### src/rtl/als_spi_reader.sv
// SPI master for the PmodALS light sensor (ADC081S021): periodic 16-SCLK read frames,
// 8-bit light value extracted and presented as a 16-bit display word.
module als_spi_reader #(
  parameter int unsigned CLK_DIV       = 4,
  parameter int unsigned SAMPLE_PERIOD = 2_500_000
) (
  input  logic        clk_in,
  input  logic        reset,
  input  logic        miso,
  input  logic        hold,
  output logic        cs_n,
  output logic        sclk,
  output logic [7:0]  light,
  output logic [15:0] data,
  output logic        valid
);

  localparam int unsigned PW = $clog2(SAMPLE_PERIOD);
  localparam int unsigned DW = $clog2(CLK_DIV);

  typedef enum logic [1:0] {IDLE, SETUP, SHIFT, DONE} state_t;

  state_t          state, state_n;
  logic [PW-1:0]   period;
  logic [DW-1:0]   div, div_n;
  logic [3:0]      bit_cnt, bit_n;
  logic            hi, hi_n;
  // The three leading zeros shift out of the top; [12:5] lands on D7..D0 after 16 samples.
  logic [12:0]     shift, shift_n;
  logic            div_last;
  logic            cs_n_n, sclk_n;

  // Free-running frame-rate counter
  always_ff @(posedge clk_in or posedge reset) begin
    if (reset) period <= '0;
    else if (period == PW'(SAMPLE_PERIOD - 1)) period <= '0;
    else period <= period + PW'(1);
  end

  always_ff @(posedge clk_in or posedge reset) begin
    if (reset) begin
      state   <= IDLE;
      div     <= '0;
      bit_cnt <= '0;
      hi      <= 1'b0;
      shift   <= '0;
    end else begin
      state   <= state_n;
      div     <= div_n;
      bit_cnt <= bit_n;
      hi      <= hi_n;
      shift   <= shift_n;
    end
  end

  assign div_last = (div == DW'(CLK_DIV - 1));

  always_comb begin
    state_n = state;
    div_n   = div;
    bit_n   = bit_cnt;
    hi_n    = hi;
    shift_n = shift;
    case (state)
      IDLE: begin
        if (period == '0) begin
          state_n = SETUP;
          div_n   = '0;
        end
      end
      SETUP: begin
        if (div_last) begin
          state_n = SHIFT;
          div_n   = '0;
          hi_n    = 1'b0;
          bit_n   = '0;
        end else begin
          div_n = div + DW'(1);
        end
      end
      SHIFT: begin
        if (div_last) begin
          div_n = '0;
          if (!hi) begin
            // Low half ends: sclk rises on this edge, so sample here
            hi_n    = 1'b1;
            shift_n = {shift[11:0], miso};
          end else if (bit_cnt == 4'd15) begin
            state_n = DONE;
          end else begin
            hi_n  = 1'b0;
            bit_n = bit_cnt + 4'd1;
          end
        end else begin
          div_n = div + DW'(1);
        end
      end
      DONE:    state_n = IDLE;
      default: state_n = IDLE;
    endcase
    cs_n_n = (state_n == IDLE) || (state_n == DONE);
    sclk_n = !((state_n == SHIFT) && !hi_n);
  end

  always_ff @(posedge clk_in or posedge reset) begin
    if (reset) begin
      cs_n  <= 1'b1;
      sclk  <= 1'b1;
      light <= '0;
      data  <= '0;
      valid <= 1'b0;
    end else begin
      cs_n  <= cs_n_n;
      sclk  <= sclk_n;
      valid <= (state == DONE) && !hold;
      if ((state == DONE) && !hold) begin
        light <= shift[12:5];
        data  <= {8'h00, shift[12:5]};
      end
    end
  end

endmodule

### config.mk
export PLATFORM = asap7
export DESIGN_NAME = als_spi_reader
export DESIGN_NICKNAME = d
export VERILOG_FILES = /design/src/rtl/als_spi_reader.sv
export SDC_FILE = /design/constraint.sdc
export NUM_CORES = 1
export LEC_CHECK = 0
export BUFFER_PORTS_ARGS = -buffer_cell BUFx2_ASAP7_75t_R
export CAP_MARGIN = 20
export CORE_ASPECT_RATIO = 1.5
export CORE_UTILIZATION = 59
export CORNER = WC
export DETAILED_ROUTE_END_ITERATION = 16
export GPL_ROUTABILITY_DRIVEN = 0
export PLACE_DENSITY = 0.83
export SYNTH_ARGS = -nofsm -noshare
export SYNTH_HDL_FRONTEND = slang
export SYNTH_SLANG_ARGS = --single-unit
### constraint.sdc
# times in ps, capacitances in fF
create_clock -name clk_in -period 490 [get_ports clk_in]
set_clock_uncertainty 5 [all_clocks]
set_input_delay 24.5 -clock clk_in [delete_from_list [all_inputs] [get_ports clk_in]]
set_output_delay 24.5 -clock clk_in [all_outputs]
set_load 5 [all_outputs]
* Word-level counts from Yosys, hierarchy flattened
Cells that the tools add are included.
** Storage, ports and cells
- Register bits after elaboration :: 55
- Output and inout port bits :: 27
- Word-level logic and storage cells :: 62
** Operators by class
- $add $sub $neg :: 3
- Equal/unequal tests :: 13
- Bitwise gates (word level) :: 1
- Reduce and logical (&&, ||, !) cells :: 15
- Multiplexer cells :: 20
** Operator list (number)
- $add A22 B1 Y22 const B :: 1
- $eq A22 B22 Y1 const B :: 1
- $logic_not A22 Y1 :: 1
- $mux W22 :: 1
- $mux W4 :: 4
- $mux W2 :: 7
- $eq A2 B2 Y1 const B :: 5
- $ne A2 B2 Y1 const B :: 5
- $pmux W2 S4 :: 1
- $pmux W4 S2 :: 1
- $reduce_and A5 Y1 :: 1
- $add A4 B1 Y4 const B :: 1
- $eq A4 B4 Y1 const B :: 1
- $logic_not A2 Y1 :: 2
- $mux W1 :: 4
- $pmux W2 S2 :: 1
- $reduce_bool A2 Y1 :: 2
- $logic_not A1 Y1 :: 3
- $reduce_and A3 Y1 :: 1
- $add A2 B1 Y2 const B :: 1
- $eq A2 B1 Y1 const B :: 1
- $logic_and A1 B1 Y1 :: 2
- $pmux W1 S2 :: 1
- $reduce_and A2 Y1 :: 1
- other kinds (3) :: 3

* Depth between registers and ports, before layout
Gate-level depths: netlist of run 1.
- Depth after elaboration :: 8
- Depth in mapped cells :: 7

* Worst setup path after synthesis of run 1
Ideal clock, no wire load.
- Path kind :: flip-flop to flip-flop
- Start :: register period[7]
- End :: register period[20]
- Path slack :: 33.7 ps
- Buffers on the path :: 1
- Cell stages (with the launch flop) :: 6
- Data required time :: 450.7 ps
- Setup time :: 34.3 ps
- Arrival :: 417.0 ps
- Cell sequence :: DFFASRHQNx1 > OR5x1 > BUFx6f > OR3x2 > OR5x1 > XOR2x2
** On the way
- Longest elaborated chain between the ends :: 2
** Ends and longest elaborated chain
- from (decl) :: RTL line 24 : logic [PW-1:0] period;
- from (signal assigned) :: RTL line 37 : else period <= period + PW'(1);
- $add A22 B1 Y22 / $eq A22 B22 Y1 (equally long branches) :: RTL line 37, 36
- $mux W22 (*) :: RTL line 36 : else if (period == PW'(SAMPLE_PERIOD - 1)) period <= '0;
Mark *: on every way between the ends. The rest lies on a longest branch, timed or not.
A chain may end at the register's enable or synchronous reset.

* Final worst setup path of run 1
- Start :: register period[3]
- End :: register period[14]
The elaborated chain is that of the path after synthesis.

==> out/results.tsv, run 1 <==
stage	metric	value	unit
run_status	status	finished clean	
synth	synth.area.top_cells	DFFASRHQNx1, BUFx2, AND2x2	
synth	synth_comb_area_leader	simple AND/OR/NAND/NOR gates	
worst_setup_path	start_kind	register	
worst_setup_path	worstPathMaxFanout	9	
power_and_ir_drop	static-leakage-power	520	nW
clock_tree	ctsRootBufferMaster	BUFx2	
synth	synth_simple_gate_area_share	0.236	
routing	route.m4.wl	43	µm
synth	postSynthCellCount	271	
routing	routed_wl	634	µm
worst_setup_path	crit_chain	OR5x1 -> BUFx2 -> OR3x1 -> OR2x2 -> XOR2x2	
worst_setup_path	cp_num_buf_inv	1	
grt	overflow	0	
worst_setup_path	required	546	ps
placement	dpl.hpwl	469	µm
synth	synthArstFlopShare	1.00	
routing	drt_iter0_markers	42	
sta	maxSlewViolCount	0	
worst_setup_path	endpoint_kind	register	
routing	vias	2578	
power_and_ir_drop	p_seq_frac	0.562	
worst_setup_path	worstSetupPathType	reg -> reg	
sta	rsz0062_at_grt	false	
clock_tree	htree_levels	2	
die	dieArea	108	µm²
power_and_ir_drop	comb_power_share	0.070	
synth	synth.distinct_cells	36	
worst_setup_path	critPathArrivalTime	516	ps
grt	grt_usage	0.0773	
synth	yosysMostFrequentCell	DFFASRHQNx1	
die	die_w	8.84	µm
worst_setup_path	crit_family	simple AND/OR/NAND/NOR gates	
routing	drt-pass1-iter-count	3	
clock_tree	clock_path_buffers	2	
sta	max_clock_freq	2180	MHz
sta	min_period_over_period	0.938	
synth	ys_ff_latch	55	
synth	yosys.area.top_type	DFFASRHQNx1	
routing	wl_m2	213	µm
die	io_pins	31	
die	die_h	12.3	µm
grt	grt_pass1_vias	2465	
power_and_ir_drop	switching_share	0.330	
die	initial_core_util	0.608	
synth	ys.flop_type	DFFASRHQNx1	
synth	synth.cell_area	41.3	µm²
power_and_ir_drop	switchingPower	0.0379	mW
routing	drcViolationCount	0	
final_layout	area_growth	15.2	%
clock_tree	path_clk_slew	73	ps
power_and_ir_drop	powerDensity	2410	nW/µm²
grt	grt_pass1_wl	1090	µm
final_layout	diodes	0	
clock_tree	cts_tree	done	
sta	worstMarginPinSlew	241	ps
sta	finalSetupViolations	0	
die	core-area	68.0	µm²
sta	hold_viol_final	0	
synth	synth_compound_area_frac	0.134	
final_layout	postLayoutCoreUtil	0.701	
synth	yosys.area_share.adder	0	
clock_tree	clock_sinks	55	
worst_setup_path	slowest_stage	DFFASRHQNx1	
sta	finalSetupTns	0	ps
synth	synthXorXnorAreaFrac	0.0465	
sta	period_minus_slack	460	ps
routing	ant_nets	0	
synth	seq_area_frac_synth	0.504	
power_and_ir_drop	p_int	0.0765	mW
synth	syn_avg_cell_area	0.153	µm²
placement	io_buffers	22	
final_layout	nets	355	
synth	yosys-top-cells-count	DFFASRHQNx1, BUFx2, INVx1	
power_and_ir_drop	p_clk_frac	0.368	
synth	yosys_warnings	1	
sta	maxSlewHeadroom	0.248	
job	cap_violations	0	
power_and_ir_drop	ir_drop	0.00117	V
routing	wl_per_cell	1.49	µm
routing	wl_m3	358	µm
clock_tree	cts_resized	0	
clock_tree	clk_latency	89	ps
worst_setup_path	slowest_delay	121	ps
clock_tree	cts_made_buffers	5	
final_layout	drive_gt1_frac	0.313	
routing	viasPerCell	6.05	
worst_hold_path	min_path_type	in -> async	
grt	grt_start_max_net_pins	37	
die	num_rows	37	
synth	synth_top_area_frac	0.504	
## per-stage QoR
stage          total power [mW]  cells  setup slack [ps]  hold slack, ps  cell area, µm²
4_1_cts                   0.116    426              30.8            2.52            47.6
3_3_place_gp             0.0741    414              52.2            60.8            46.7
2_1_floorplan            0.0740    332              33.7            34.3            44.0
6_report                  0.115    426              30.4            2.37            47.6
3_5_place_dp             0.0742    414              43.0            60.9            46.7
5_1_grt                   0.119    426              20.5           0.832            47.6
## layer usage
| metal | vias to the layer above | track usage | share of wire |
|---|---|---|---|
| M1 | 1000 | - | - |
| M2 | 1443 | 0.147 | 0.34 |
| M3 | 117 | 0.180 | 0.56 |
| M4 | 18 | 0.0208 | 0.068 |
| M5 | 0 | 0.0258 | 0.030 |
| M6 | 0 | 0 | 0 |
| M7 | - | 0 | 0 |
## state kept, by name, summed over array words and instances, names as in the netlist
| name | count |
|---|---|
| light | 8 |
| sclk | 1 |
| state | 2 |
| bit_cnt | 4 |
| hi | 1 |
| div | 2 |
| period | 22 |
| shift | 13 |
| cs_n | 1 |
| valid | 1 |
## kinds of logic (layout without fill, tap and decap cells)
logic type / Yosys count / in the layout
AO/OA/AOI/OAI: 47 / 47
AND/OR/NAND/NOR: 102 / 102
buffers and inverters: 53 / 73
XOR/XNOR: 12 / 12
flip-flops: 55 / 55
other: 2 / 63
## final timing paths
check,startpoint,cells after the start,to,slack (ps)
min reg2reg,shift[1],1,shift[1],75
max,period[3],5,period[14],30
min,reset,3,light[5],2
min in group clk_in,miso,4,shift[0],11
max in group asynchronous,reset,4,shift[2],308
max reg2reg,period[3],5,period[14],30
## repair_timing
item,in CTS,in global routing
hold endpoints to repair,35,0
hold buffers,4,0
setup buffers,0,0
endpoints found under the setup margin,0,0
## cell usage in the layout (no fill, tap or decap), types with 3 or more instances in the layout
cell type and instances:
INVx1 24, AND2x2 20, TIELOx1 8, OR4x2 3, OA211x2 3, BUFx2 44
OA21x2 12, NOR2x1 4, OR3x1 14, XOR2x2 10, AND3x1 13, OR2x2 3
NAND2x1 18, OAI21x1 7, DFFASRHQNx1 55, AND4x1 7, AO21x1 6, TIEHIx1 55
OR4x1 6, OR5x1 5, AOI21x1 13
## power groups by stage
stage          sequential [mW]  combinational [mW]  clock, mW
5_1_grt                 0.0646             0.00865     0.0460
6_report                0.0646             0.00804     0.0423
4_1_cts                 0.0646             0.00784     0.0432
3_3_place_gp            0.0667             0.00737          0
3_5_place_dp            0.0668             0.00742          0
2_1_floorplan           0.0668             0.00727          0
## worst register-to-register path: stages (launching register included)
cell and delay (ps):
DFFASRHQNx1 121, OR5x1 94, BUFx2 58, OR3x1 61, OR2x2 44, XOR2x2 51
## final cells by class
type                       count  area (µm²)
clock inverter                 2       0.146
clock buffer                   6       0.437
tap                           74        2.16
fill                         359        20.4
timing repair buffer          40        2.97
tie                           63        2.76
multi-input combinational    161        17.2
inverter                      25        1.11
sequential                    55        20.8
(Power assumes the default switching activity.)
==> run 2, diff against run 1 <==
--- a/config.mk
+++ b/config.mk
@@ -7,12 +7,14 @@
 export LEC_CHECK = 0
 export BUFFER_PORTS_ARGS = -buffer_cell BUFx2_ASAP7_75t_R
 export CAP_MARGIN = 20
+export CELL_PAD_IN_SITES_DETAIL_PLACEMENT = 0
+export CELL_PAD_IN_SITES_GLOBAL_PLACEMENT = 1
 export CORE_ASPECT_RATIO = 1.5
-export CORE_UTILIZATION = 59
+export CORE_UTILIZATION = 52
 export CORNER = WC
 export DETAILED_ROUTE_END_ITERATION = 16
 export GPL_ROUTABILITY_DRIVEN = 0
-export PLACE_DENSITY = 0.83
+export PLACE_DENSITY_LB_ADDON = 0.1
 export SYNTH_ARGS = -nofsm -noshare
 export SYNTH_HDL_FRONTEND = slang
 export SYNTH_SLANG_ARGS = --single-unit
==> constraint.sdc (replaced) <==
# times in ps, capacitances in fF
create_clock -name clk_in -period 530 [get_ports clk_in]
set_clock_uncertainty 5 [all_clocks]
set_input_delay 26.5 -clock clk_in [delete_from_list [all_inputs] [get_ports clk_in]]
set_output_delay 26.5 -clock clk_in [all_outputs]
set_load 5 [all_outputs]
==> run 2 against run 1 <==
Clock power increased by 23%. Sequential cell count unchanged. Total power increased by 3.5%. Non-clock buffer count decreased by 2. Sequential share of layout area decreased by 0.27 points. Via count increased by 0.35%. Worst setup slack improved by 37 ps. Combinational power decreased by 9.3%. Critical path type unchanged. Highest routed layer unchanged.
==> out/results.tsv, run 2 (synthesis gave the netlist of run 1 again) <==
stage	metric	value	unit
placement	place_area	46.7	µm²
sta	max_clock_freq	2160	MHz
worst_setup_path	worstPathMaxFanout	7	
job	cap_violations	0	
power_and_ir_drop	p_clk_frac	0.437	
routing	wl_m2	232	µm
die	core-area	78.1	µm²
placement	io_buffers	22	
routing	top_layer	M5	
final_layout	final_cell_mix	DFFASRHQNx1, TIEHIx1, BUFx2	
grt	grt_pass1_vias	2346	
sta	hold_viol_final	0	
die	num_rows	40	
power_and_ir_drop	static-leakage-power	524	nW
die	initial_core_util	0.529	
final_layout	postLayoutCoreUtil	0.613	
power_and_ir_drop	design_power_total	0.119	mW
grt	grt_usage	0.0699	
worst_hold_path	min_path_type	in -> async	
placement	dp_cells	418	
power_and_ir_drop	switchingPower	0.0337	mW
clock_tree	cts_made_buffers	5	
clock_tree	clock_path_buffers	2	
power_and_ir_drop	comb_power_share	0.061	
final_layout	regMostFlops	period	
routing	drcViolationCount	0	
sta	period_minus_slack	463	ps
sta	worstMarginPinSlew	213	ps
clock_tree	ctsRootBufferMaster	BUFx4	
worst_setup_path	worstSetupPathType	reg -> reg	
run_status	status	finished clean	
clock_tree	clk_latency	84	ps
final_layout	area_growth	15.9	%
clock_tree	clock_sinks	55	
sta	maxSlewHeadroom	0.335	
worst_setup_path	slowest_stage	DFFASRHQNx1	
worst_setup_path	start_kind	register	
final_layout	drive_gt1_frac	0.307	
sta	finalSetupTns	0	ps
routing	drt-pass1-iter-count	3	
worst_setup_path	slowest_delay	123	ps
routing	ant_nets	0	
routing	wl_per_cell	1.49	µm
sta	rsz0062_at_grt	false	
routing	route.m4.wl	42	µm
clock_tree	cts_resized	0	
sta	finalSetupViolations	0	
routing	wl_m3	345	µm
worst_setup_path	critPathArrivalTime	515	ps
sta	min_period_over_period	0.873	
final_layout	fin_area	47.9	µm²
power_and_ir_drop	powerDensity	2480	nW/µm²
grt	grt_start_max_net_pins	43	
final_layout	diodes	0	
routing	vias	2587	
grt	overflow	0	
final_layout	finalNonFillerCells	429	
die	dieArea	120	µm²
final_layout	largest_reg_flops	22	
final_layout	reg.largest.list	period x22, shift x13, light x8	
power_and_ir_drop	ir_drop	0.00108	V
power_and_ir_drop	p_int	0.0848	mW
die	io_pins	31	
routing	viasPerCell	6.03	
routing	drt_iter0_markers	44	
clock_tree	path_clk_slew	41	ps
die	die_h	12.9	µm
clock_tree	htree_levels	2	
worst_setup_path	crit_chain	OR5x1 -> BUFx2 -> OR3x1 -> XOR2x2 -> AND2x2	
placement	dpl.hpwl	474	µm
final_layout	nets	353	
clock_tree	cts_tree	done	
worst_setup_path	rr_worst_depth	5	
die	die_w	9.28	µm
grt	grt_pass1_wl	1090	µm
power_and_ir_drop	p_seq_frac	0.502	
worst_setup_path	required	582	ps
power_and_ir_drop	switching_share	0.283	
sta	maxSlewViolCount	0	
worst_setup_path	endpoint_kind	register	
routing	routed_wl	639	µm
==> run 2: metrics by stage <==
stage                     hold WS [ps]  worst slack (ps)
after floorplan                   36.3              73.7
after global placement            51.4              80.5
after detailed placement          51.2              73.1
after CTS                         1.48              67.6
after global routing              1.75              54.6
final                             3.33              67.3
==> run 2: worst max-delay path, delay by kind of cell, from the launching register on <==
| kind | cells | cell delay, ps |
|---|---|---|
| buf+inv | 1 | 59 |
| simple gates | 3 | 192 |
| flops | 1 | 123 |
| xor+xnor | 1 | 56 |
==> run 2: path summary, 6_finish.rpt <==
path | start | to | slack [ps]
max | period[1] | period[7] | 67
max reg2reg | period[1] | period[7] | 67
min reg2reg | shift[1] | shift[1] | 77
min | reset | light[6] | 3
min in group clk_in | hold | valid | 7
max in group asynchronous | reset | shift[0] | 357
==> run 2: metal layers <==
metal	vias to the layer above	GRT usage
M1	995	-
M2	1462	0.147
M3	108	0.149
M4	22	0.0224
M5	0	0.0237
M6	0	0
M7	-	0
==> run 2: power by group through the flow <==
stage          combinational, mW  sequential [mW]  clock (mW)
6_report                 0.00729           0.0598      0.0520
3_5_place_dp             0.00685           0.0617           0
3_3_place_gp             0.00682           0.0617           0
4_1_cts                  0.00722           0.0598      0.0533
2_1_floorplan            0.00675           0.0617           0
5_1_grt                  0.00790           0.0598      0.0558
==> run 2: final cells by class <==
cell class                 instances  area (µm²)
sequential                        55        20.8
tie                               63        2.76
tap                               80        2.33
fill                             429        30.2
inverter                          25        1.11
timing repair buffer              38        2.78
clock buffer                       7       0.889
multi-input combinational        161        17.2
==> run 2: what timing repair did <==
action	4_1_cts	5_1_grt
hold buffers	4	0
endpoints found under the hold margin	14	0
setup buffers	0	0
